### config.mk
export PLATFORM = asap7
export DESIGN_NAME = led_fade_sequencer_flat
export DESIGN_NICKNAME = d
export VERILOG_FILES = /design/src/rtl/led_fade_pkg.sv /design/src/rtl/led_fade_sequencer_if.sv /design/src/rtl/led_fade_tick.sv /design/src/rtl/led_fade_sequencer.sv /design/src/flat_wrapper.sv
export SDC_FILE = /design/constraint.sdc
export NUM_CORES = 1
export LEC_CHECK = 0
export ABC_CLOCK_PERIOD_IN_PS = 1750
export BUFFER_PORTS_ARGS = -buffer_cell BUFx4_ASAP7_75t_R
export CAP_MARGIN = 10
export CORE_UTILIZATION = 59
export CORNER = TC
export DETAILED_ROUTE_END_ITERATION = 10
export GPL_TIMING_DRIVEN = 0
export PLACE_DENSITY = 0.83
export SLEW_MARGIN = 20
export SYNTH_ARGS = -nofsm -noshare
export SYNTH_HDL_FRONTEND = slang
export SYNTH_HIERARCHICAL = 1
export SYNTH_MINIMUM_KEEP_SIZE = 0
export SYNTH_SLANG_ARGS = --single-unit
### constraint.sdc
# times in ps, capacitances in fF
create_clock -name clk -period 1750 [get_ports clk]
set_input_delay 175 -clock clk [delete_from_list [all_inputs] [get_ports clk]]
set_output_delay 175 -clock clk [all_outputs]
set_load 1 [all_outputs]
### src/rtl/led_fade_pkg.sv
// Shared types and step arithmetic for the LED fade sequencer.
// Brightness is 8 bits; channel index is 4 bits (up to 16 channels).
package led_fade_pkg;

  localparam int NUM_CH_MAX = 16;
  localparam int CH_W       = 4;
  localparam int BRIGHT_W   = 8;

  typedef enum logic [1:0] {
    IDLE  = 2'd0,
    SCAN  = 2'd1,
    WRITE = 2'd2
  } state_e;

  typedef logic [BRIGHT_W-1:0] bright_t;

  // One step from cur toward tgt, clamped at tgt; a zero step acts as 1
  function automatic bright_t step_toward(
    input bright_t cur,
    input bright_t tgt,
    input bright_t step
  );
    logic [BRIGHT_W:0] st;
    logic [BRIGHT_W:0] r;
    st = (step == '0) ? (BRIGHT_W+1)'(1) : {1'b0, step};
    if (cur < tgt) begin
      r = {1'b0, cur} + st;
      return (r >= {1'b0, tgt}) ? tgt : r[BRIGHT_W-1:0];
    end
    r = {1'b0, cur} - st;
    if (r[BRIGHT_W] || (r[BRIGHT_W-1:0] <= tgt))
      return tgt;
    return r[BRIGHT_W-1:0];
  endfunction

endpackage

### src/rtl/led_fade_sequencer_if.sv
// Command, CPU and device bus bundle for the fade sequencer.
// master = CPU/command side plus device read data; slave = sequencer.
interface led_fade_sequencer_if #(
  parameter int ADDR_W = 5
);
  import led_fade_pkg::*;

  logic              cmd_valid;
  logic              cmd_ready;
  logic [CH_W-1:0]   cmd_ch;
  bright_t           cmd_target;
  bright_t           cmd_step;

  logic [ADDR_W-1:0] cpu_address;
  logic              cpu_enable;
  logic              cpu_mode;
  bright_t           cpu_data_in;
  bright_t           cpu_data_out;

  logic [ADDR_W-1:0] dev_address;
  logic              dev_enable;
  logic              dev_mode;
  bright_t           dev_wdata;
  bright_t           dev_rdata;

  modport master (
    output cmd_valid, cmd_ch, cmd_target, cmd_step,
    output cpu_address, cpu_enable, cpu_mode, cpu_data_in,
    output dev_rdata,
    input  cmd_ready, cpu_data_out,
    input  dev_address, dev_enable, dev_mode, dev_wdata
  );

  modport slave (
    input  cmd_valid, cmd_ch, cmd_target, cmd_step,
    input  cpu_address, cpu_enable, cpu_mode, cpu_data_in,
    input  dev_rdata,
    output cmd_ready, cpu_data_out,
    output dev_address, dev_enable, dev_mode, dev_wdata
  );

endinterface

### src/rtl/led_fade_tick.sv
// Free-running prescaler: one-cycle tick_o every TICK_DIV clocks.
// Counter runs 0..TICK_DIV-1; the tick coincides with the wrap.
module led_fade_tick #(
  parameter int TICK_DIV = 1024
) (
  input  logic clk,
  input  logic rst_n,
  output logic tick_o
);

  localparam int CW = (TICK_DIV > 1) ? $clog2(TICK_DIV) : 1;

  logic [CW-1:0] cnt_q, cnt_d;

  assign tick_o = (cnt_q == CW'(TICK_DIV - 1));
  assign cnt_d  = tick_o ? '0 : cnt_q + 1'b1;

  always_ff @(posedge clk or negedge rst_n) begin
    if (!rst_n) cnt_q <= '0;
    else        cnt_q <= cnt_d;
  end

endmodule

### src/rtl/led_fade_sequencer.sv
// Fade engine + CPU-priority bus mux in front of the LED PWM device.
// LED_FADE_CANCEL_EN: a CPU write to a fading channel cancels its fade.
module led_fade_sequencer
  import led_fade_pkg::*;
#(
  parameter int NUM_CH   = 10,
  parameter int TICK_DIV = 1024,
  parameter int ADDR_W   = 5
) (
  input  logic                  clk,
  input  logic                  reset_n,
  led_fade_sequencer_if.slave   bus,
  output logic                  busy,
  output logic                  done,
  output logic [CH_W-1:0]       done_ch
);

  state_e            state_q, state_d;
  logic [CH_W-1:0]   i_q, i_d;
  bright_t           next_q, next_d;
  bright_t           shadow_q [NUM_CH];
  bright_t           shadow_d [NUM_CH];
  bright_t           target_q [NUM_CH];
  bright_t           target_d [NUM_CH];
  bright_t           step_q   [NUM_CH];
  bright_t           step_d   [NUM_CH];
  logic [NUM_CH-1:0] active_q, active_d;
  logic              pend_q, pend_d;
  logic              done_q, done_d;
  logic [CH_W-1:0]   done_ch_q, done_ch_d;

  logic            tick;
  logic            last_ch;
  logic            snoop;
  logic [CH_W-1:0] snoop_ch;
  logic            accept;
  logic            drop;
  logic            fwr;

  led_fade_tick #(.TICK_DIV(TICK_DIV)) u_tick (
    .clk    (clk),
    .rst_n  (reset_n),
    .tick_o (tick)
  );

  assign last_ch  = (i_q == CH_W'(NUM_CH - 1));
  assign snoop_ch = CH_W'(bus.cpu_address);
  assign snoop    = bus.cpu_enable & bus.cpu_mode
                  & (int'(bus.cpu_address) < NUM_CH);
  assign accept   = bus.cmd_valid & (state_q == IDLE)
                  & (int'(bus.cmd_ch) < NUM_CH);

`ifdef LED_FADE_CANCEL_EN
  // A cancelled channel's pending write is skipped, not performed
  assign drop = ~active_q[i_q];
`else
  assign drop = 1'b0;
`endif

  assign fwr = (state_q == WRITE) & ~drop;

  always_comb begin
    state_d   = state_q;
    i_d       = i_q;
    next_d    = next_q;
    shadow_d  = shadow_q;
    target_d  = target_q;
    step_d    = step_q;
    active_d  = active_q;
    pend_d    = pend_q | tick;
    done_d    = 1'b0;
    done_ch_d = done_ch_q;

    if (snoop) begin
      shadow_d[snoop_ch] = bus.cpu_data_in;
`ifdef LED_FADE_CANCEL_EN
      active_d[snoop_ch] = 1'b0;
`endif
    end

    unique case (state_q)
      IDLE: begin
        if (accept) begin
          target_d[bus.cmd_ch] = bus.cmd_target;
          step_d[bus.cmd_ch]   = bus.cmd_step;
          active_d[bus.cmd_ch] =
            (bus.cmd_target != shadow_q[bus.cmd_ch]);
          if (bus.cmd_target == shadow_q[bus.cmd_ch]) begin
            done_d    = 1'b1;
            done_ch_d = bus.cmd_ch;
          end
        end
        if (pend_q) begin
          state_d = SCAN;
          i_d     = '0;
          pend_d  = tick;
        end
      end
      SCAN: begin
        if (active_q[i_q]) begin
          next_d  = step_toward(shadow_q[i_q],
                                target_q[i_q],
                                step_q[i_q]);
          state_d = WRITE;
        end else if (last_ch) begin
          state_d = IDLE;
        end else begin
          i_d = i_q + 1'b1;
        end
      end
      WRITE: begin
        // CPU owns the bus: hold until a free cycle
        if (!bus.cpu_enable || drop) begin
          if (!drop) begin
            shadow_d[i_q] = next_q;
            if (next_q == target_q[i_q]) begin
              active_d[i_q] = 1'b0;
              done_d        = 1'b1;
              done_ch_d     = i_q;
            end
          end
          if (last_ch) begin
            state_d = IDLE;
          end else begin
            i_d     = i_q + 1'b1;
            state_d = SCAN;
          end
        end
      end
      default: state_d = IDLE;
    endcase
  end

  always_ff @(posedge clk or negedge reset_n) begin
    if (!reset_n) begin
      state_q   <= IDLE;
      i_q       <= '0;
      next_q    <= '0;
      active_q  <= '0;
      pend_q    <= 1'b0;
      done_q    <= 1'b0;
      done_ch_q <= '0;
      for (int k = 0; k < NUM_CH; k++) begin
        shadow_q[k] <= '0;
        target_q[k] <= '0;
        step_q[k]   <= '0;
      end
    end else begin
      state_q   <= state_d;
      i_q       <= i_d;
      next_q    <= next_d;
      active_q  <= active_d;
      pend_q    <= pend_d;
      done_q    <= done_d;
      done_ch_q <= done_ch_d;
      shadow_q  <= shadow_d;
      target_q  <= target_d;
      step_q    <= step_d;
    end
  end

  always_comb begin
    bus.dev_enable  = 1'b0;
    bus.dev_mode    = 1'b0;
    bus.dev_address = '0;
    bus.dev_wdata   = '0;
    if (bus.cpu_enable) begin
      bus.dev_enable  = 1'b1;
      bus.dev_mode    = bus.cpu_mode;
      bus.dev_address = bus.cpu_address;
      bus.dev_wdata   = bus.cpu_data_in;
    end else if (fwr) begin
      bus.dev_enable  = 1'b1;
      bus.dev_mode    = 1'b1;
      bus.dev_address = ADDR_W'(i_q);
      bus.dev_wdata   = next_q;
    end
  end

  assign bus.cmd_ready    = reset_n & (state_q == IDLE);
  assign bus.cpu_data_out = bus.dev_rdata;
  assign busy             = |active_q;
  assign done             = done_q;
  assign done_ch          = done_ch_q;

endmodule

### src/flat_wrapper.sv
// flat-port wrapper written by rule: the top's interface ports become plain ports
module led_fade_sequencer_flat import led_fade_pkg::*;
#(
  parameter int NUM_CH   = 10,
  parameter int TICK_DIV = 1024,
  parameter int ADDR_W   = 5
)
  (clk, reset_n, busy, done, done_ch, bus_cmd_valid, bus_cmd_ch, bus_cmd_target, bus_cmd_step, bus_cpu_address, bus_cpu_enable, bus_cpu_mode, bus_cpu_data_in, bus_dev_rdata, bus_cmd_ready, bus_cpu_data_out, bus_dev_address, bus_dev_enable, bus_dev_mode, bus_dev_wdata);
  led_fade_sequencer_if #(.ADDR_W(ADDR_W)) bus_i ();
  input  logic clk;
  input  logic reset_n;
  output logic busy;
  output logic done;
  output logic [CH_W-1:0] done_ch;
  input wire logic [$bits(bus_i.cmd_valid)-1:0] bus_cmd_valid;
  input wire logic [$bits(bus_i.cmd_ch)-1:0] bus_cmd_ch;
  input wire logic [$bits(bus_i.cmd_target)-1:0] bus_cmd_target;
  input wire logic [$bits(bus_i.cmd_step)-1:0] bus_cmd_step;
  input wire logic [$bits(bus_i.cpu_address)-1:0] bus_cpu_address;
  input wire logic [$bits(bus_i.cpu_enable)-1:0] bus_cpu_enable;
  input wire logic [$bits(bus_i.cpu_mode)-1:0] bus_cpu_mode;
  input wire logic [$bits(bus_i.cpu_data_in)-1:0] bus_cpu_data_in;
  input wire logic [$bits(bus_i.dev_rdata)-1:0] bus_dev_rdata;
  output wire logic [$bits(bus_i.cmd_ready)-1:0] bus_cmd_ready;
  output wire logic [$bits(bus_i.cpu_data_out)-1:0] bus_cpu_data_out;
  output wire logic [$bits(bus_i.dev_address)-1:0] bus_dev_address;
  output wire logic [$bits(bus_i.dev_enable)-1:0] bus_dev_enable;
  output wire logic [$bits(bus_i.dev_mode)-1:0] bus_dev_mode;
  output wire logic [$bits(bus_i.dev_wdata)-1:0] bus_dev_wdata;
  assign bus_i.cmd_valid = bus_cmd_valid;
  assign bus_i.cmd_ch = bus_cmd_ch;
  assign bus_i.cmd_target = bus_cmd_target;
  assign bus_i.cmd_step = bus_cmd_step;
  assign bus_i.cpu_address = bus_cpu_address;
  assign bus_i.cpu_enable = bus_cpu_enable;
  assign bus_i.cpu_mode = bus_cpu_mode;
  assign bus_i.cpu_data_in = bus_cpu_data_in;
  assign bus_i.dev_rdata = bus_dev_rdata;
  assign bus_cmd_ready = bus_i.cmd_ready;
  assign bus_cpu_data_out = bus_i.cpu_data_out;
  assign bus_dev_address = bus_i.dev_address;
  assign bus_dev_enable = bus_i.dev_enable;
  assign bus_dev_mode = bus_i.dev_mode;
  assign bus_dev_wdata = bus_i.dev_wdata;
  led_fade_sequencer #(.NUM_CH(NUM_CH), .TICK_DIV(TICK_DIV), .ADDR_W(ADDR_W)) u_core (.clk(clk), .reset_n(reset_n), .bus(bus_i), .busy(busy), .done(done), .done_ch(done_ch));
endmodule
### asap7_excerpts/config.mk
# Some lines of asap7/config.mk
# A value set with ?= is a default, which the design's own settings replace.
export DONT_USE_CELLS          = *x1p*_ASAP7* *xp*_ASAP7*
export DONT_USE_CELLS          += SDF* ICG*
export IO_PLACER_H             ?= M4
export IO_PLACER_V             ?= M5
export PLACE_DENSITY ?= 0.60
export MIN_ROUTING_LAYER       ?= M2
export MIN_CLK_ROUTING_LAYER   ?= M4
export MAX_ROUTING_LAYER       ?= M7
### asap7_excerpts/tech.lef
# Some lines of asap7/lef/asap7_tech_1x_201209.lef
LAYER M2
  TYPE ROUTING ;
  DIRECTION HORIZONTAL ;
  WIDTH 0.018 ;
  PITCH 0.045 0.036 ;
END M2
LAYER M3
  TYPE ROUTING ;
  DIRECTION VERTICAL ;
  PITCH 0.036 ;
  WIDTH 0.018 ;
END M3
LAYER M4
  TYPE ROUTING ;
  DIRECTION HORIZONTAL ;
  PITCH 0.048 ;
  WIDTH 0.024 ;
END M4
LAYER M5
  TYPE ROUTING ;
  DIRECTION VERTICAL ;
  PITCH 0.048 ;
  WIDTH 0.024 ;
END M5
LAYER M6
  TYPE ROUTING ;
  DIRECTION HORIZONTAL ;
  PITCH 0.064 ;
  WIDTH 0.032 ;
END M6
LAYER M7
  TYPE ROUTING ;
  DIRECTION VERTICAL ;
  PITCH 0.064 ;
  WIDTH 0.032 ;
  TYPE ROUTING ;
  DIRECTION VERTICAL ;
END M7
# Some lines of asap7/lef/asap7sc7p5t_28_R_1x_220121a.lef
SITE asap7sc7p5t
  CLASS CORE ;
  SIZE 0.054 BY 0.270 ;
END asap7sc7p5t
### asap7_excerpts/setRC.tcl
# Some lines of asap7/setRC.tcl
# Resistance in kohm and capacitance in fF, per um of wire. Final timing uses extracted values instead.
set_layer_rc -layer M2 -resistance 4.62311E-02 -capacitance 1.84542E-01
set_layer_rc -layer M3 -resistance 3.63251E-02 -capacitance 1.53955E-01
set_layer_rc -layer M4 -resistance 2.03083E-02 -capacitance 1.89434E-01
set_layer_rc -layer M5 -resistance 1.93005E-02 -capacitance 1.71593E-01
set_layer_rc -layer M6 -resistance 1.18619E-02 -capacitance 1.76146E-01
set_layer_rc -layer M7 -resistance 1.25311E-02 -capacitance 1.47030E-01
set_wire_rc -signal -resistance 3.23151E-02 -capacitance 1.73323E-01
set_wire_rc -clock -resistance 5.13971E-02 -capacitance 1.44549E-01
### asap7_excerpts/cells.lib
/* An excerpt, not the whole library; the values are those that the flow read. Cells: for some kinds
   of gate, the type with the most instances after synthesis of the first run. It also covers part
   of the worst setup path after synthesis of the first run. Delay tables are given for some arcs of
   that path, cut to the rows and columns near its slews and loads. Where several tables fit an
   arc's edges, the slowest sets its delay; tables that set no delay on this path are left out. The
   other tables are samples, cut to their first index points. All files have the units and
   conditions of the first. Other cells, attributes and tables are omitted. */
/* asap7/lib/NLDM/asap7sc7p5t_AO_RVT_TT_nldm_211120.lib.gz */
library (asap7sc7p5t_AO_RVT_TT_nldm_211120) {
  delay_model : table_lookup;
  capacitive_load_unit (1,ff);
  leakage_power_unit : "1pW";
  time_unit : "1ps";
  voltage_unit : "1V";
  nom_temperature : 25;
  nom_voltage : 0.7;
  operating_conditions (PVT_0P7V_25C) {
    process : 1;
    temperature : 25;
    voltage : 0.7;
  }
  lu_table_template (delay_template_7x7_x1) {
    variable_1 : input_net_transition;
    variable_2 : total_output_net_capacitance;
  }
  cell (AO21x1_ASAP7_75t_R) {
    area : 0.08748;
    leakage_power () {
      value : 121.333;
    }
    pin (Y) {
      direction : output;
      function : "(A1 * A2) + (B)";
      max_capacitance : 46.08;
    }
    pin (A1) {
      direction : input;
      capacitance : 0.556025;
      rise_capacitance : 0.556025;
      fall_capacitance : 0.547479;
    }
    pin (A2) {
      direction : input;
      capacitance : 0.57002;
      rise_capacitance : 0.57002;
      fall_capacitance : 0.56961;
    }
    pin (B) {
      direction : input;
      capacitance : 0.570737;
      rise_capacitance : 0.56451;
      fall_capacitance : 0.570737;
    }
  }
  cell (AO32x1_ASAP7_75t_R) {
    area : 0.11664;
    pin (Y) {
      direction : output;
      function : "(A1 * A2 * A3) + (B1 * B2)";
      max_capacitance : 46.08;
      timing () {
        related_pin : "A2";
        timing_sense : positive_unate;
        timing_type : combinational;
        when : "(A1 * A3 * B1 * !B2)";
        cell_fall (delay_template_7x7_x1) {
          index_1 ("5, 10");
          index_2 ("0.72, 1.44");
          values ( \
            "27.9101, 31.3193", \
            "29.265, 32.6726" \
          );
        }
      }
    }
    pin (A1) {
      direction : input;
      capacitance : 0.502399;
      rise_capacitance : 0.498511;
      fall_capacitance : 0.502399;
    }
    pin (A2) {
      direction : input;
      capacitance : 0.416872;
      rise_capacitance : 0.416872;
      fall_capacitance : 0.413182;
    }
    pin (A3) {
      direction : input;
      capacitance : 0.465327;
      rise_capacitance : 0.465327;
      fall_capacitance : 0.461051;
    }
    pin (B1) {
      direction : input;
      capacitance : 0.443051;
      rise_capacitance : 0.443051;
      fall_capacitance : 0.443037;
    }
    pin (B2) {
      direction : input;
      capacitance : 0.401133;
      rise_capacitance : 0.401133;
      fall_capacitance : 0.395474;
    }
  }
}
/* asap7/lib/NLDM/asap7sc7p5t_INVBUF_RVT_TT_nldm_220122.lib.gz */
library (asap7sc7p5t_INVBUF_RVT_TT_nldm_211120) {
  lu_table_template (delay_template_7x7_x1) {
    variable_1 : input_net_transition;
    variable_2 : total_output_net_capacitance;
  }
  cell (BUFx6f_ASAP7_75t_R) {
    area : 0.1458;
    pin (Y) {
      direction : output;
      function : "A";
      max_capacitance : 184.32;
      timing () {
        related_pin : "A";
        timing_sense : positive_unate;
        timing_type : combinational;
        cell_fall (delay_template_7x7_x1) {
          index_1 ("10, 20, 40");
          index_2 ("2.88, 5.76, 11.52");
          values ( \
            "17.6858, 19.9362, 23.7036", \
            "21.2604, 23.4789, 27.2467", \
            "27.2737, 29.6023, 33.501" \
          );
        }
      }
    }
    pin (A) {
      direction : input;
      capacitance : 1.20287;
      rise_capacitance : 1.20169;
      fall_capacitance : 1.20287;
    }
  }
}
/* asap7/lib/NLDM/asap7sc7p5t_OA_RVT_TT_nldm_211120.lib.gz */
library (asap7sc7p5t_OA_RVT_TT_nldm_211120) {
  power_lut_template (power_template_7x7_x1) {
    variable_1 : input_transition_time;
    variable_2 : total_output_net_capacitance;
  }
  cell (OA211x2_ASAP7_75t_R) {
    area : 0.11664;
    leakage_power () {
      value : 158.446;
    }
    pin (Y) {
      direction : output;
      function : "(A1 * B * C) + (A2 * B * C)";
      max_capacitance : 92.16;
      internal_power () {
        related_pin : "C";
        when : "(!A1 * A2 * B)";
        rise_power (power_template_7x7_x1) {
          index_1 ("5, 10");
          index_2 ("1.44, 2.88");
          values ( \
            "0.182451, 0.188444", \
            "0.18054, 0.186668" \
          );
        }
      }
    }
    pin (A1) {
      direction : input;
      capacitance : 0.488092;
      rise_capacitance : 0.483123;
      fall_capacitance : 0.488092;
    }
    pin (A2) {
      direction : input;
      capacitance : 0.516908;
      rise_capacitance : 0.516651;
      fall_capacitance : 0.516908;
    }
    pin (B) {
      direction : input;
      capacitance : 0.393812;
      rise_capacitance : 0.393812;
      fall_capacitance : 0.387549;
    }
    pin (C) {
      direction : input;
      capacitance : 0.404454;
      rise_capacitance : 0.404454;
      fall_capacitance : 0.395856;
    }
  }
}
/* asap7/lib/NLDM/asap7sc7p5t_SEQ_RVT_TT_nldm_220123.lib */
library (asap7sc7p5t_SEQ_RVT_TT_nldm_220123) {
  power_lut_template (passive_power_template_7x1) {
    variable_1 : input_transition_time;
  }
  cell (DFFASRHQNx1_ASAP7_75t_R) {
    area : 0.37908;
    leakage_power () {
      value : 288.555;
    }
    pin (QN) {
      direction : output;
      function : "IQN";
      max_capacitance : 46.08;
    }
    pin (CLK) {
      direction : input;
      capacitance : 0.462899;
      rise_capacitance : 0.462899;
      fall_capacitance : 0.461096;
      internal_power () {
        when : "(!D * !RESETN * !SETN * !QN)";
        rise_power (passive_power_template_7x1) {
          index_1 ("5, 10");
          values ( \
            "0.267014, 0.264108" \
          );
        }
      }
    }
    pin (D) {
      direction : input;
      capacitance : 0.561679;
      rise_capacitance : 0.561679;
      fall_capacitance : 0.558755;
    }
    pin (RESETN) {
      direction : input;
      capacitance : 0.73979;
      rise_capacitance : 0.73979;
      fall_capacitance : 0.737324;
    }
    pin (SETN) {
      direction : input;
      capacitance : 1.07945;
      rise_capacitance : 1.07724;
      fall_capacitance : 1.07945;
    }
    ff (IQN,IQNN) {
      clear : "!SETN";
      clocked_on : "CLK";
      next_state : "!D";
      preset : "!RESETN";
    }
  }
}
/* asap7/lib/NLDM/asap7sc7p5t_SIMPLE_RVT_TT_nldm_211120.lib.gz */
library (asap7sc7p5t_SIMPLE_RVT_TT_nldm_211120) {
  lu_table_template (delay_template_7x7_x1) {
    variable_1 : input_net_transition;
    variable_2 : total_output_net_capacitance;
  }
  cell (AND5x1_ASAP7_75t_R) {
    area : 0.11664;
    pin (Y) {
      direction : output;
      function : "(A * B * C * D * E)";
      max_capacitance : 368.64;
      timing () {
        related_pin : "E";
        timing_sense : positive_unate;
        timing_type : combinational;
        cell_rise (delay_template_7x7_x1) {
          index_1 ("10, 20, 40");
          index_2 ("5.76, 11.52, 23.04");
          values ( \
            "61.6169, 85.1596, 130.832", \
            "63.2084, 86.7433, 132.407", \
            "65.7611, 89.3145, 134.986" \
          );
        }
      }
    }
    pin (A) {
      direction : input;
      capacitance : 0.515454;
      rise_capacitance : 0.513543;
      fall_capacitance : 0.515454;
    }
    pin (B) {
      direction : input;
      capacitance : 0.467662;
      rise_capacitance : 0.467662;
      fall_capacitance : 0.45698;
    }
    pin (C) {
      direction : input;
      capacitance : 0.466734;
      rise_capacitance : 0.466734;
      fall_capacitance : 0.454886;
    }
    pin (D) {
      direction : input;
      capacitance : 0.468173;
      rise_capacitance : 0.468173;
      fall_capacitance : 0.455267;
    }
    pin (E) {
      direction : input;
      capacitance : 0.505024;
      rise_capacitance : 0.505024;
      fall_capacitance : 0.491115;
    }
  }
  cell (MAJx2_ASAP7_75t_R) {
    area : 0.13122;
    pin (Y) {
      direction : output;
      function : "(A * B) + (A * C) + (B * C)";
      max_capacitance : 92.16;
      timing () {
        related_pin : "C";
        timing_sense : positive_unate;
        timing_type : combinational;
        when : "(!A * B)";
        cell_fall (delay_template_7x7_x1) {
          index_1 ("10, 20, 40");
          index_2 ("1.44, 2.88");
          values ( \
            "28.7274, 32.2831", \
            "31.6061, 35.1627", \
            "36.8218, 40.3671" \
          );
        }
      }
    }
    pin (A) {
      direction : input;
      capacitance : 0.597618;
      rise_capacitance : 0.597254;
      fall_capacitance : 0.597618;
    }
    pin (B) {
      direction : input;
      capacitance : 1.12771;
      rise_capacitance : 1.11877;
      fall_capacitance : 1.12771;
    }
    pin (C) {
      direction : input;
      capacitance : 0.95901;
      rise_capacitance : 0.95901;
      fall_capacitance : 0.958178;
    }
  }
  cell (NAND2x1_ASAP7_75t_R) {
    area : 0.08748;
    leakage_power () {
      value : 91.2355;
    }
    pin (Y) {
      direction : output;
      function : "(!A) + (!B)";
      max_capacitance : 46.08;
      timing () {
        related_pin : "A";
        timing_sense : negative_unate;
        timing_type : combinational;
        cell_rise (delay_template_7x7_x1) {
          index_1 ("10, 20");
          index_2 ("1.44, 2.88, 5.76");
          values ( \
            "15.154, 20.9162, 32.3863", \
            "18.7545, 24.5881, 36.0576" \
          );
        }
      }
    }
    pin (A) {
      direction : input;
      capacitance : 0.990183;
      rise_capacitance : 0.990183;
      fall_capacitance : 0.953971;
    }
    pin (B) {
      direction : input;
      capacitance : 0.990331;
      rise_capacitance : 0.988843;
      fall_capacitance : 0.990331;
    }
  }
  cell (OR4x1_ASAP7_75t_R) {
    area : 0.10206;
    pin (Y) {
      direction : output;
      function : "(A) + (B) + (C) + (D)";
      max_capacitance : 46.08;
      timing () {
        related_pin : "C";
        timing_sense : positive_unate;
        timing_type : combinational;
        cell_fall (delay_template_7x7_x1) {
          index_1 ("20, 40, 80");
          index_2 ("1.44, 2.88");
          values ( \
            "43.1296, 49.7185", \
            "46.9748, 53.553", \
            "53.1594, 59.9944" \
          );
        }
      }
    }
    pin (A) {
      direction : input;
      capacitance : 0.596175;
      rise_capacitance : 0.596175;
      fall_capacitance : 0.592498;
    }
    pin (B) {
      direction : input;
      capacitance : 0.551855;
      rise_capacitance : 0.541074;
      fall_capacitance : 0.551855;
    }
    pin (C) {
      direction : input;
      capacitance : 0.547777;
      rise_capacitance : 0.537029;
      fall_capacitance : 0.547777;
    }
    pin (D) {
      direction : input;
      capacitance : 0.567232;
      rise_capacitance : 0.554792;
      fall_capacitance : 0.567232;
    }
  }
  cell (XNOR2x2_ASAP7_75t_R) {
    area : 0.16038;
    pin (Y) {
      direction : output;
      function : "(A * B) + (!A * !B)";
      max_capacitance : 92.16;
      timing () {
        related_pin : "A";
        timing_sense : negative_unate;
        timing_type : combinational;
        when : "!B";
        cell_fall (delay_template_7x7_x1) {
          index_1 ("40, 80");
          index_2 ("1.44, 2.88");
          values ( \
            "43.2003, 46.8208", \
            "49.7252, 53.332" \
          );
        }
      }
    }
    pin (A) {
      direction : input;
      capacitance : 0.972655;
      rise_capacitance : 0.968393;
      fall_capacitance : 0.972655;
    }
    pin (B) {
      direction : input;
      capacitance : 0.940348;
      rise_capacitance : 0.940348;
      fall_capacitance : 0.83577;
    }
  }
}
# Word level (Yosys, flattened, before mapping)
# Index checks and enable logic that the tools add are counted.
dict set report word_totals {
  mem_bits_rw 0
  latchBits 0
  reg_bits 280
  out_inout_bits 30
  rom_bits 0
  mem_count 0
}
dict set report op_classes {
  n_mux 80
  shifts 0
  eq_ne 14
  multipliers 0
  addsub 4
  reduce_logical 17
  n_bitwise 11
  div_mod_pow 0
  magnitude_cmp 15
}
# op n
set ops {}
lappend ops {{$bwmux 80} 4}
lappend ops {{$mux 80} 3}
lappend ops {{$mux 8} 19}
lappend ops {{$bmux 8 s4} 4}
lappend ops {{$demux 8 s4} 3}
lappend ops {{$mux 10} 4}
lappend ops {{$mux 4} 9}
lappend ops {{$mux 1} 20}
lappend ops {{$pmux 10 s2} 1}
lappend ops {{$eq 8x8->1} 2}
lappend ops {{$ge 5x5->1 const B} 3}
lappend ops {{$lt 5x1->1 const B} 3}
lappend ops {{$not 4->5} 3}
lappend ops {{$pmux 4 s3} 1}
lappend ops {{$add 10x1->10 const B} 1}
lappend ops {{$and 10x10->10} 1}
lappend ops {{$bwmux 10} 1}
lappend ops {{$eq 10x10->1 const B} 1}
lappend ops {{$lt 4x5->1 const B} 2}
lappend ops {{$not 10->10} 1}
lappend ops {{$reduce_or 10->1} 1}
lappend ops {{$add 8x9->9} 1}
lappend ops {{$ge 9x8->1} 1}
lappend ops {{$sub 8x9->9} 1}
lappend ops {{other kinds (32)} 51}

# Depth between registers and ports, before layout
# Gate-level depths: netlist of the first run.
dict set report logic_depth {
  ltp_word 15
  mapped_depth 21
  mapped_depth_nobuf 18
}

# Cells and area by module
# The synthesis of the first run kept the hierarchy.
# mod instances seq_area_each_um2 cells_each area_each_um2
set modules_own_cells {}
lappend modules_own_cells {led_fade_sequencer 1 102.352 2001 267.383}
lappend modules_own_cells {led_fade_tick 1 3.791 29 6.051}

# Least setup slack after synthesis of the first run
# Ideal clock, no wire load.
dict set report synth_path {
  path_type {register to register}
  startpoint {register u_core.i_q[1]}
  endpoint {register u_core.next_q[5]}
  setup_ps 20.5
  stages_incl_launch_ff 20
  t_arrival_ps 662.6
  synth_period_minus_slack_ps 683.1
  setup_slack_ps 1066.9
  required_ps 1729.5
  path_cell_list {DFFASRHQNx1 BUFx6f BUFx12f BUFx6f AO21x1 AO32x1 OR3x1 OR4x1 OR4x1 AND2x2 MAJx2 FAx1 XNOR2x2 AND2x2 AO32x1 OA31x2 NAND2x1 AND5x1 OR3x1 AO221x2}
}
dict set report synth_via {
  elab_chain_cells 15
}
# item line
set synth_lines {}
lappend synth_lines {{start: declaration} led_fade_sequencer.sv:19} ;# logic [CH_W-1:0] i_q, i_d;
lappend synth_lines {{start signal: assignment} led_fade_sequencer.sv:150} ;# i_q <= i_d;
lappend synth_lines {{$not 4->5 (not written as such)} {led_fade_sequencer.sv:101, led_fade_sequencer.sv:102, led_fade_sequencer.sv:103}}
lappend synth_lines {{$bmux 8 s4} led_fade_sequencer.sv:103} ;# step_q[i_q]);
lappend synth_lines {{$mux 8 (not written as such) (2 in series)} led_fade_sequencer.sv:103}
lappend synth_lines {{$logic_not 8->1} led_fade_pkg.sv:25} ;# st = (step == '0) ? (BRIGHT_W+1)'(1) : {1'b0, step};
lappend synth_lines {{$mux 8} led_fade_pkg.sv:25}
lappend synth_lines {{$sub 8x9->9} led_fade_pkg.sv:30} ;# r = {1'b0, cur} - st;
lappend synth_lines {{$le 8x8->1} led_fade_pkg.sv:31} ;# if (r[BRIGHT_W] || (r[BRIGHT_W-1:0] <= tgt))
lappend synth_lines {{$logic_or 1x1->1} led_fade_pkg.sv:31}
lappend synth_lines {{$mux 1} led_fade_pkg.sv:31}
lappend synth_lines {{$mux 1} led_fade_pkg.sv:30}
lappend synth_lines {{$mux 1} led_fade_sequencer.sv:100} ;# if (active_q[i_q]) begin
lappend synth_lines {{$mux 1} led_fade_sequencer.sv:81} ;# unique case (state_q)
lappend synth_lines {{$mux 8} led_fade_pkg.sv:33} ;# return r[BRIGHT_W-1:0];
lappend synth_lines {{$mux 8} led_fade_pkg.sv:30}
lappend synth_lines {{end signal: assignment} led_fade_sequencer.sv:151} ;# next_q <= next_d;
lappend synth_lines {{end: declaration} led_fade_sequencer.sv:20} ;# bright_t next_q, next_d;
# Parallel ways exist; a longest one is shown, timed or not. The select of a mux whose other input is x is not followed.
# A chain may end at the register's enable or synchronous reset.

# Worst setup path in the final report of the first run
dict set report layout_path {
  startpoint {register u_core.i_q[0]}
  endpoint {register u_core.next_q[5]}
}
# The elaborated chain is that of the path after synthesis.

# The excerpt's cells in the synthesized netlist of the first run
# lib_cell n total_area_um2
set synth_cell_usage {}
lappend synth_cell_usage {DFFASRHQNx1 280 106.142}
lappend synth_cell_usage {NAND2x1 246 21.520}
lappend synth_cell_usage {AO21x1 207 18.108}
lappend synth_cell_usage {OA211x2 185 21.578}
lappend synth_cell_usage {XNOR2x2 28 4.491}
lappend synth_cell_usage {AO32x1 23 2.683}
lappend synth_cell_usage {MAJx2 13 1.706}
lappend synth_cell_usage {OR4x1 12 1.225}
lappend synth_cell_usage {BUFx6f 6 0.875}
lappend synth_cell_usage {AND5x1 5 0.583}
lappend synth_cell_usage {{other types (37)} 1025 94.522}
lappend synth_cell_usage {{all cells} 2030 273.433}

# Cell delays on the worst setup path before layout of the first run
# Ideal clock, no wire load.
dict set report synth_path_start {
  path_type {register to register}
  launch_clock_arrival_ps 0.0
}
# lib_cell pins edges input_slew_ps load_cap_fF arc_delay_ps t_out_ps
set synth_arcs {}
lappend synth_arcs {DFFASRHQNx1 CLK->QN rise->fall 0.0 1.20 54.5 54.5}
lappend synth_arcs {BUFx6f A->Y fall->fall 25.6 8.54 27.0 81.5}
lappend synth_arcs {BUFx12f A->Y fall->fall 14.7 11.03 21.9 103.5}
lappend synth_arcs {BUFx6f A->Y fall->fall 12.0 7.07 21.5 124.9}
lappend synth_arcs {AO21x1 A2->Y fall->fall 12.7 0.44 20.0 144.9}
lappend synth_arcs {AO32x1 B1->Y fall->fall 8.1 1.79 33.9 178.8}
lappend synth_arcs {OR3x1 C->Y fall->fall 18.8 2.54 39.0 217.9}
lappend synth_arcs {OR4x1 D->Y fall->fall 23.9 2.54 49.3 267.2}
lappend synth_arcs {OR4x1 C->Y fall->fall 26.7 2.06 47.3 314.4}
lappend synth_arcs {AND2x2 B->Y fall->fall 23.3 1.88 26.4 340.8}
lappend synth_arcs {MAJx2 C->Y fall->fall 11.5 1.49 29.3 370.1}
lappend synth_arcs {FAx1 CI->SN fall->rise 12.6 1.94 58.3 428.4}
lappend synth_arcs {XNOR2x2 A->Y rise->fall 66.1 0.53 45.2 473.6}
lappend synth_arcs {AND2x2 B->Y fall->fall 9.5 1.00 19.6 493.1}
lappend synth_arcs {AO32x1 A2->Y fall->fall 8.6 0.89 29.7 522.8}
lappend synth_arcs {OA31x2 A2->Y fall->fall 13.0 1.50 26.0 548.8}
lappend synth_arcs {NAND2x1 A->Y fall->rise 13.6 3.33 24.0 572.9}
lappend synth_arcs {AND5x1 E->Y rise->rise 36.2 0.54 43.9 616.8}
lappend synth_arcs {OR3x1 C->Y rise->rise 15.3 0.44 16.4 633.2}
lappend synth_arcs {AO221x2 A2->Y rise->rise 8.0 0.56 29.4 662.6}
dict set report synth_path_end {
  t_arrival_ps 662.6
  required_ps 1729.5
  setup_slack_ps 1066.9
}

==> results.txt, run 1 <==
* DRC violations left: 0
- Count of state elements after synthesis: 280
* Pin count of the biggest net entering global routing: 93
- Dividing total power by cell area gives a power density of 5000 nW/um2.
* GRT Overall Usage: 16.8%
* Number of instances resized during post-cts repair: 0
* Clock root buffer master: BUFx8_ASAP7_75t_R
- Based on the critical path, the design can be clocked at up to 1.26 GHz.
* Async set-reset flop share out of synthesis: 100%
- The signal on the critical path passes through BUFx6f -> INVx3 -> BUFx2 -> BUFx2 -> OR2x2 -> AOI211x1 -> OR4x1 -> OR4x1 -> AND2x2 -> MAJx2 -> FAx1 -> XNOR2x2 -> AND2x2 -> AO32x1 -> OA31x2 -> NAND2x1 -> AND5x1 -> OR3x1 -> AO221x2.
- The number of global-route vias before repair came to a little under 20000.
- Min-delay worst type: reg2reg
- The routed design has 8000 um of wire.
- Final Skew: 9.50 ps
- The worst setup path is launched from a flop.
* Multi-input logic area: 147 um2
- Die width: 23.5 um
- Total power for the finished layout comes to 1.52 mW.
* Overall die area: 554 um2
- Top flip-flop cell by instance count after synthesis: DFFASRHQNx1_ASAP7_75t_R
- Dividing the detail-routed wire length by the instance count gives 3.13 um.
* Hold_ws: about 58 ps
* Post-synthesis instance total: 2030
- The analysis attributes to cell leakage a power of between 200 and 250 nW.
* Slew at the pin with the worst max-slew slack: ~230 ps
* Post-synthesis area per instance: 0.135 um2
- Clock transition at path regs: around 18 ps
- Count of antenna-violating nets left after detailed routing: 0
- Growth of design area from synthesis to finish: 11.1%
- For this configuration, the core starts out at a cell density of 59.6%.
- In the final layout, the share of cells above drive strength 1 is 30.2%.
* Part of the cycle the worst path needs: a little under half
- In this run the worst path has a maximum fanout of 10.
- Placement row count: 79
* Distinct cell type count after synthesis: 47
* Wire length of the first global-routing pass: 11600 um
* Number of setup buffers added after CTS: 0
- At the placement stage, the worst setup path has a slack of 978 ps.
- The total overflow left after global routing is 0.
- Share of synthesized area occupied by flip-flops and latches: between 30% and 40%
* Final worst slack: 956 ps
- The core region is roughly 460 um2.
* Maximum cell stage delay along the critical path: 67 ps
- In this run the vertical extent of the chip is 23.5 um.
* Buffers from clock root to sink, at most: 3
- The routed design could run at a clock period as short as 794 ps.
- Total standard cell area after synthesis: 273 um2
- Before antenna repair, the detailed router went through 4 iterations.
- Unrepaired setup endpoints after global routing: no
* Worst slew slack as a fraction of its limit: around 28%
- The congestion estimate from routability-driven global placement came to 0.666.
- Latest clock arrival within the worst-skew pair: around 91 ps
- The final number of hold-violating endpoints was 0.
- Arrival time reported for the critical path endpoint: 860 ps
- Count of final setup violators: 0
* # H-tree levels: 1
- Critical setup path kind: reg2reg
- STA puts the critical path data required time at 1816 ps.
- Once detailed placement completed, the half-perimeter wirelength came to 6030 um.
- The worst setup path is captured at a flop.
- Filler cell count in the final layout: 2412
* Max Transition Viols Final: 0
* Antenna diode count: 0
- Excluding fillers, the count of instances in the completed layout stands at 2557.
- The sequential cells in the finished layout cover a total of around 110 um2.
- Count of warnings emitted by yosys: 34
* Clock tree from TritonCTS: done
- Top-Level Pins: 76
- Cells fill between 60% and 70% of the core in the end.
- Number of buffers inserted during clock tree synthesis: 17
* Sink Count: 280
- In the final timing run, aggregate negative setup slack is 0 ps.
* Outcome: completed
- Cell area reported after detailed placement: between 200 and 300 um2
* Slowest cell on the critical path: FAx1_ASAP7_75t_R
- Max Cap Violations: 0
* IO buf count: 58
- Using the TritonRoute via totals, the vias-per-cell ratio works out to slightly below 9.
* IR Drop Worst-Case VDD: ~0.0071 V
- The routed layout has 22500 vias.
- Iteration-0 DRC count of the detailed router: 786
* Number of buffers added to fix hold violations after cts: 0
- Counting tap cells, the placed design contains a total of 2527 instances.
- The finished cells cover 304 um2.
* Nets@finish: 2436
sequential cells by signal, indices dropped and copies added, names as in the netlist:
register / flops
u_core/state_q: 2
u_core/i_q: 4
u_core/step_q: 80
u_core/pend_q: 1
u_core/done: 1
u_core/target_q: 80
u_core/shadow_q: 80
u_core/active_q: 10
u_core/done_ch: 4
u_core/next_q: 8
u_core/u_tick/cnt_q: 10
area by class of cell:
| cell class | count | share of cell area [%] |
|---|---|---|
| plain buffers | 188 | 4.81 |
| clock buffers | 25 | 1.92 |
| clock inverters | 5 | 0.158 |
| inverters | 133 | 1.93 |
| multi-input cells | 1427 | 48.3 |
| flip-flops and latches | 280 | 34.9 |
| well taps | 158 | 1.52 |
| tie cells | 280 | 4.03 |
| repair buffers | 61 | 2.41 |
where the power goes:
part | switching [mW] | total, mW | internal, mW | leakage (nW)
sequential | 0.0664 | 0.368 | 0.301 | 51.8
clock | 0.0691 | 0.139 | 0.0700 | 9.42
combinational | 0.520 | 1.01 | 0.491 | 156
synthesized netlist by cell type, types with 2 or more instances:
master / n / area (um2)
AND3x1_ASAP7_75t_R: 68 / 5.95
FAx1_ASAP7_75t_R: 2 / 0.408
AO22x1_ASAP7_75t_R: 6 / 0.787
OAI21x1_ASAP7_75t_R: 22 / 2.57
NOR2x1_ASAP7_75t_R: 140 / 12.2
AOI21x1_ASAP7_75t_R: 87 / 10.1
AOI211x1_ASAP7_75t_R: 4 / 0.700
OR4x1_ASAP7_75t_R: 12 / 1.22
MAJx2_ASAP7_75t_R: 13 / 1.71
BUFx2_ASAP7_75t_R: 168 / 12.2
OR5x1_ASAP7_75t_R: 5 / 0.583
BUFx4f_ASAP7_75t_R: 3 / 0.350
AO221x1_ASAP7_75t_R: 18 / 2.62
OAI22x1_ASAP7_75t_R: 22 / 3.21
DFFASRHQNx1_ASAP7_75t_R: 280 / 106
OA33x2_ASAP7_75t_R: 2 / 0.292
BUFx3_ASAP7_75t_R: 10 / 0.875
OR3x1_ASAP7_75t_R: 73 / 6.39
AND5x1_ASAP7_75t_R: 5 / 0.583
OA211x2_ASAP7_75t_R: 185 / 21.6
INVx1_ASAP7_75t_R: 130 / 5.69
AOI22x1_ASAP7_75t_R: 3 / 0.437
XOR2x2_ASAP7_75t_R: 23 / 3.69
AND4x1_ASAP7_75t_R: 26 / 2.65
AO32x1_ASAP7_75t_R: 23 / 2.68
NOR3x1_ASAP7_75t_R: 7 / 1.12
NAND3x1_ASAP7_75t_R: 5 / 0.802
BUFx6f_ASAP7_75t_R: 6 / 0.875
INVx2_ASAP7_75t_R: 2 / 0.117
AO21x1_ASAP7_75t_R: 207 / 18.1
OA21x2_ASAP7_75t_R: 97 / 9.90
OR2x2_ASAP7_75t_R: 28 / 2.45
AND2x2_ASAP7_75t_R: 54 / 4.72
XNOR2x2_ASAP7_75t_R: 28 / 4.49
AO211x2_ASAP7_75t_R: 5 / 1.17
TIEHIx1_ASAP7_75t_R: 2 / 0.0875
AOI221x1_ASAP7_75t_R: 3 / 0.612
OA31x2_ASAP7_75t_R: 2 / 0.437
NAND2x1_ASAP7_75t_R: 246 / 21.5
placed cells by master (no fill, tap or decap), types with 54 or more instances in the layout:
cell type,netlist,final
OA211x2_ASAP7_75t_R,185,185
OA21x2_ASAP7_75t_R,97,97
AND2x2_ASAP7_75t_R,54,54
DFFASRHQNx1_ASAP7_75t_R,280,280
BUFx2_ASAP7_75t_R,168,174
NAND2x1_ASAP7_75t_R,246,246
TIEHIx1_ASAP7_75t_R,2,280
INVx1_ASAP7_75t_R,130,130
NOR2x1_ASAP7_75t_R,140,140
AO21x1_ASAP7_75t_R,207,207
OR3x1_ASAP7_75t_R,73,73
AOI21x1_ASAP7_75t_R,87,87
BUFx4_ASAP7_75t_R,0,57
AND3x1_ASAP7_75t_R,68,68
critical path, delay by kind of cell, from the launching register on:
kind | cells | cell delay, ps
AND/OR/NAND/NOR | 8 | 287
buffers and inverters | 4 | 135
AO/OA/AOI/OAI | 4 | 130
adder cells (fa/ha/maj) | 2 | 97
flip-flops | 1 | 61
XOR/XNOR | 1 | 48
worst paths after layout:
path                                   startpoint                end  depth (start not counted)  slack, ps
worst min-delay path            u_core/step_q[28]  u_core/step_q[28]                          1         58
max in group asynchronous                 reset_n  u_core/step_q[21]                          4       1377
worst min register to register  u_core/step_q[28]  u_core/step_q[28]                          1         58
min in group asynchronous                 reset_n   u_core/next_q[6]                          1         79
worst max-delay path                u_core/i_q[0]   u_core/next_q[5]                         19        956
worst max register to register      u_core/i_q[0]   u_core/next_q[5]                         19        956
logic make-up (layout without fill, tap and decap cells):
logic type | after synthesis | count (layout) | synth area share (%)
AOI/OAI and AO/OA | 691 | 691 | 27.8
xor gates and xnor gates | 51 | 51 | 2.99
adders and majority gates | 15 | 15 | 0.773
buffers and inverters | 321 | 412 | 7.49
DFF | 280 | 280 | 38.8
other | 2 | 280 | 0.0320
and+or+nand+nor | 670 | 670 | 22.1
metal layers:
layer	track usage, %	up-vias	routed length (um)
M1	-	7499	-
M2	38.1	12100	2200
M3	34.9	2608	3930
M4	5.88	261	1590
M5	3.37	12	250
M6	0.177	0	23
M7	0	-	0
(Power assumes the default switching activity.)
==> inputs of run 2 (changes only) <==
--- a/config.mk
+++ b/config.mk
@@ -5,7 +5,7 @@
 export SDC_FILE = /design/constraint.sdc
 export NUM_CORES = 1
 export LEC_CHECK = 0
-export ABC_CLOCK_PERIOD_IN_PS = 1750
+export ABC_CLOCK_PERIOD_IN_PS = 752
 export BUFFER_PORTS_ARGS = -buffer_cell BUFx4_ASAP7_75t_R
 export CAP_MARGIN = 10
 export CORE_UTILIZATION = 59
==> constraint.sdc (replaced) <==
# times in ps, capacitances in fF
create_clock -name clk -period 752 [get_ports clk]
set_input_delay 75.2 -clock clk [delete_from_list [all_inputs] [get_ports clk]]
set_output_delay 75.2 -clock clk [all_outputs]
set_load 1 [all_outputs]
==> run 2 against run 1 <==
- fmax up 6.8%
- via count down 0.44%
- critical path type unchanged
- largest power group unchanged
- sequential power up 130%
- highest routed layer unchanged
- power up 130%
- register-to-register slack worse by 950 ps
- sequential cell count unchanged
==> results.txt, run 2 (synthesis gave the netlist of run 1 again) <==
- Area of the core: 458 um2
* Overall die area: 554 um2
* Final Skew: approximately 10 ps
- Reg2reg end: u_core/next_q[5]
- Required time of the critical path: 821 ps
* Worst slew slack as a fraction of its limit: 27.6%
- Part of the cycle the worst path needs: 98.8%
* Cell area reported after detailed placement: 298 um2
- The net count of the finished layout is 2442.
* CP Max Fanout: 10
* Relative contribution of the clock network to total power: 9.1%
- The kind of cell with the highest combined delay along the critical path is simple AND/OR/NAND/NOR gates.
- Clock tree synthesis found a total of 280 sinks.
* Final Hold Violating Endpoints: 0
- The first detailed-routing pass ran for 4 iterations.
- The post-route netlist has 30.4% of its cells at a drive strength greater than 1.
- STA puts the critical path data arrival time at a little over 800 ps.
- Measured on the finished design, the core utilization comes to 66.4%.
* Peak Freq: 1.35 GHz
- Outcome: completed
* Slew at the pin with the worst max-slew slack: 232 ps
- The congestion estimate from routability-driven global placement came to around 0.67.
- In this run, flip-flops and latches consume about a quarter of the power.
* Placement row count: 79
- In the routed design, unresolved DRC markers number 0.
- In the final layout, the registers with the most flip-flops are u_core/shadow_q: 80 flops, u_core/step_q: 80 flops, u_core/target_q: 80 flops.
- Together, buffers and inverters on the worst path number 4.
* Leakage Power: 218 nW
* GRT Overall Usage: 16.8%
- Antenna diode count: 0
- The internal power of the cells totals 2.03 mW.
* Pin count of the biggest net entering global routing: 93
* GRT Residual Overflow: 0
- Summing all non-filler instances in the final layout gives an area of approximately 300 um2.
* Die Y-Extent: ~24 um
* R2r worst-path depth: 20
- The count of nets left with antenna violations once routing finished came out at 0.
- Wire per inst: 3.12 um
- Summed over all layers, the routed wires come to 8010 um.
- Switching power summed over all nets: around 1.5 mW
- 76 I/O pins were placed.
- The largest individual stage delay along the critical path comes from the cell DFFASRHQNx1_ASAP7_75t_R.
* Growth of design area from synthesis to finish: 11.3%
- Buffers from clock root to sink, at most: 3
- Once routing completed, OpenROAD measured the worst setup slack at 8.65 ps.
- Max Cap Violations: 0
- Final min period: 743 ps
- The final number of max-transition violations came to 0.
- Port buffering added 58 buffers.
- Filler cell count in the final layout: roughly 2400
* Starting density of the core: about three fifths
- Setup violations remaining at the end of the flow were counted as 0.
- Origin of the critical flop-to-flop path: u_core/i_q[1]
- Overall power consumption after layout is estimated at 3.56 mW.
- Clock root buffer master: BUFx8_ASAP7_75t_R
- The die is 23.5 um wide.
- Traced cell by cell, the critical path runs through BUFx6f -> BUFx12f -> BUFx6f -> AO21x1 -> AO32x1 -> OR3x1 -> OR4x1 -> OR4x1 -> AND2x2 -> MAJx2 -> FAx1 -> BUFx3 -> XNOR2x2 -> AND2x2 -> AO32x1 -> OA31x2 -> NAND2x1 -> AND5x1 -> OR3x1 -> AO221x2.
- Aggregate negative setup slack: 0 ps
* Wire length of the first global-routing pass: 11600 um
- Combinational logic is responsible for 66.8% of the overall power.
- Clock transition at path regs: 18 ps
* Min-delay worst type: in2async
- Clock tree from TritonCTS: done
* Critical path startpoint category: flop
- Setup repair after global routing left no endpoint under its margin.
- In the layout the commonest cells are DFFASRHQNx1_ASAP7_75t_R (280), TIEHIx1_ASAP7_75t_R (280), NAND2x1_ASAP7_75t_R (245).
- Via density: 8.72
* Critical setup path kind: reg2reg
- Across the VDD grid, the largest voltage drop is 0.0166 V.
* Worst setup slack before clock tree synthesis: -19.8 ps
* Crit path capture type: flop
- Switching Share: between 40% and 50%
* Placed wire-length estimate: 6030 um
- In this run the register-to-register setup slack is 9 ps.
- # H-tree levels: 1
- Maximum cell stage delay along the critical path: approximately 60 ps
* Iteration-0 DRC count of the detailed router: approximately 800
- For this design the ratio of total power to cell area is about 12000 nW/um2.
- Number of global-route vias before repair: 19500
- The detailed router placed 22400 vias in this run.
- Buffers inserted during clock tree synthesis total 17.
- For the worst-skew pair, the clock arrives at the later sink with an insertion delay of 91 ps.
-- run 2: power groups by stage --
| stage | combinational, mW | clock (mW) | sequential [mW] |
|---|---|---|---|
| 2_1_floorplan | 2.01 | 0 | 0.833 |
| 3_3_place_gp | 2.27 | 0 | 0.860 |
| 4_1_cts | 2.32 | 0.321 | 0.852 |
| 6_report | 2.38 | 0.324 | 0.856 |
| 5_1_grt | 2.44 | 0.333 | 0.862 |
| 3_5_place_dp | 2.31 | 0 | 0.861 |
-- run 2: cell type report --
type                       count  area (um2)  share of cell area [%]
buffer                       188        14.7                    4.82
clock buffer                  25        5.83                    1.92
clock inverter                 5       0.481                   0.158
inverter                     133        5.88                    1.93
multi-input combinational   1427         147                    48.2
sequential                   280         106                    34.9
tap                          158        4.61                    1.51
tie                          280        12.2                    4.02
timing repair buffer          67        7.83                    2.57
-- run 2: worst min-delay path, cell delays in order --
cell and delay (ps):
BUFx2_ASAP7_75t_R 14, BUFx10_ASAP7_75t_R 19, BUFx24_ASAP7_75t_R 25
-- run 2: worst max path at each step --
stage	to	start	slack, ps	cells past startpoint
2_1_floorplan	u_core/next_q[5]	u_core/i_q[1]	69	19
3_3_place_gp	u_core/next_q[5]	u_core/i_q[0]	-15	19
3_5_place_dp	u_core/next_q[5]	u_core/i_q[0]	-20	19
4_1_cts	u_core/next_q[5]	u_core/i_q[0]	8	19
5_1_grt	u_core/next_q[5]	u_core/i_q[0]	0.4	20
6_report	u_core/next_q[5]	u_core/i_q[1]	9	20
-- run 2: per-layer routing --
layer | part of all wire (%) | wire, um | GRT usage, %
M7 | 0 | 0 | 0
M6 | 0.32 | 26 | 0.177
M5 | 3.3 | 263 | 3.42
M4 | 20 | 1580 | 5.86
M3 | 49 | 3930 | 34.9
M2 | 28 | 2210 | 38.1
-- run 2: repair_timing --
| item | in CTS | in global routing |
|---|---|---|
| gates resized for setup | 2 | 3 |
| pin swaps | 1 | 3 |
| gates cloned | 0 | 0 |
| endpoints found under the setup margin | 7 | 7 |
| endpoints found under the hold margin | 14 | 0 |
| hold buffers | 2 | 0 |
| setup buffers | 1 | 3 |
-- run 2: per-stage QoR --
stage               instances  hold WS (ps)
floorplan                2308          54.0
global placement         2524          57.4
detailed placement       2527          58.3
CTS                      2560          20.9
global route             2563          20.7
finish                   2563          19.6
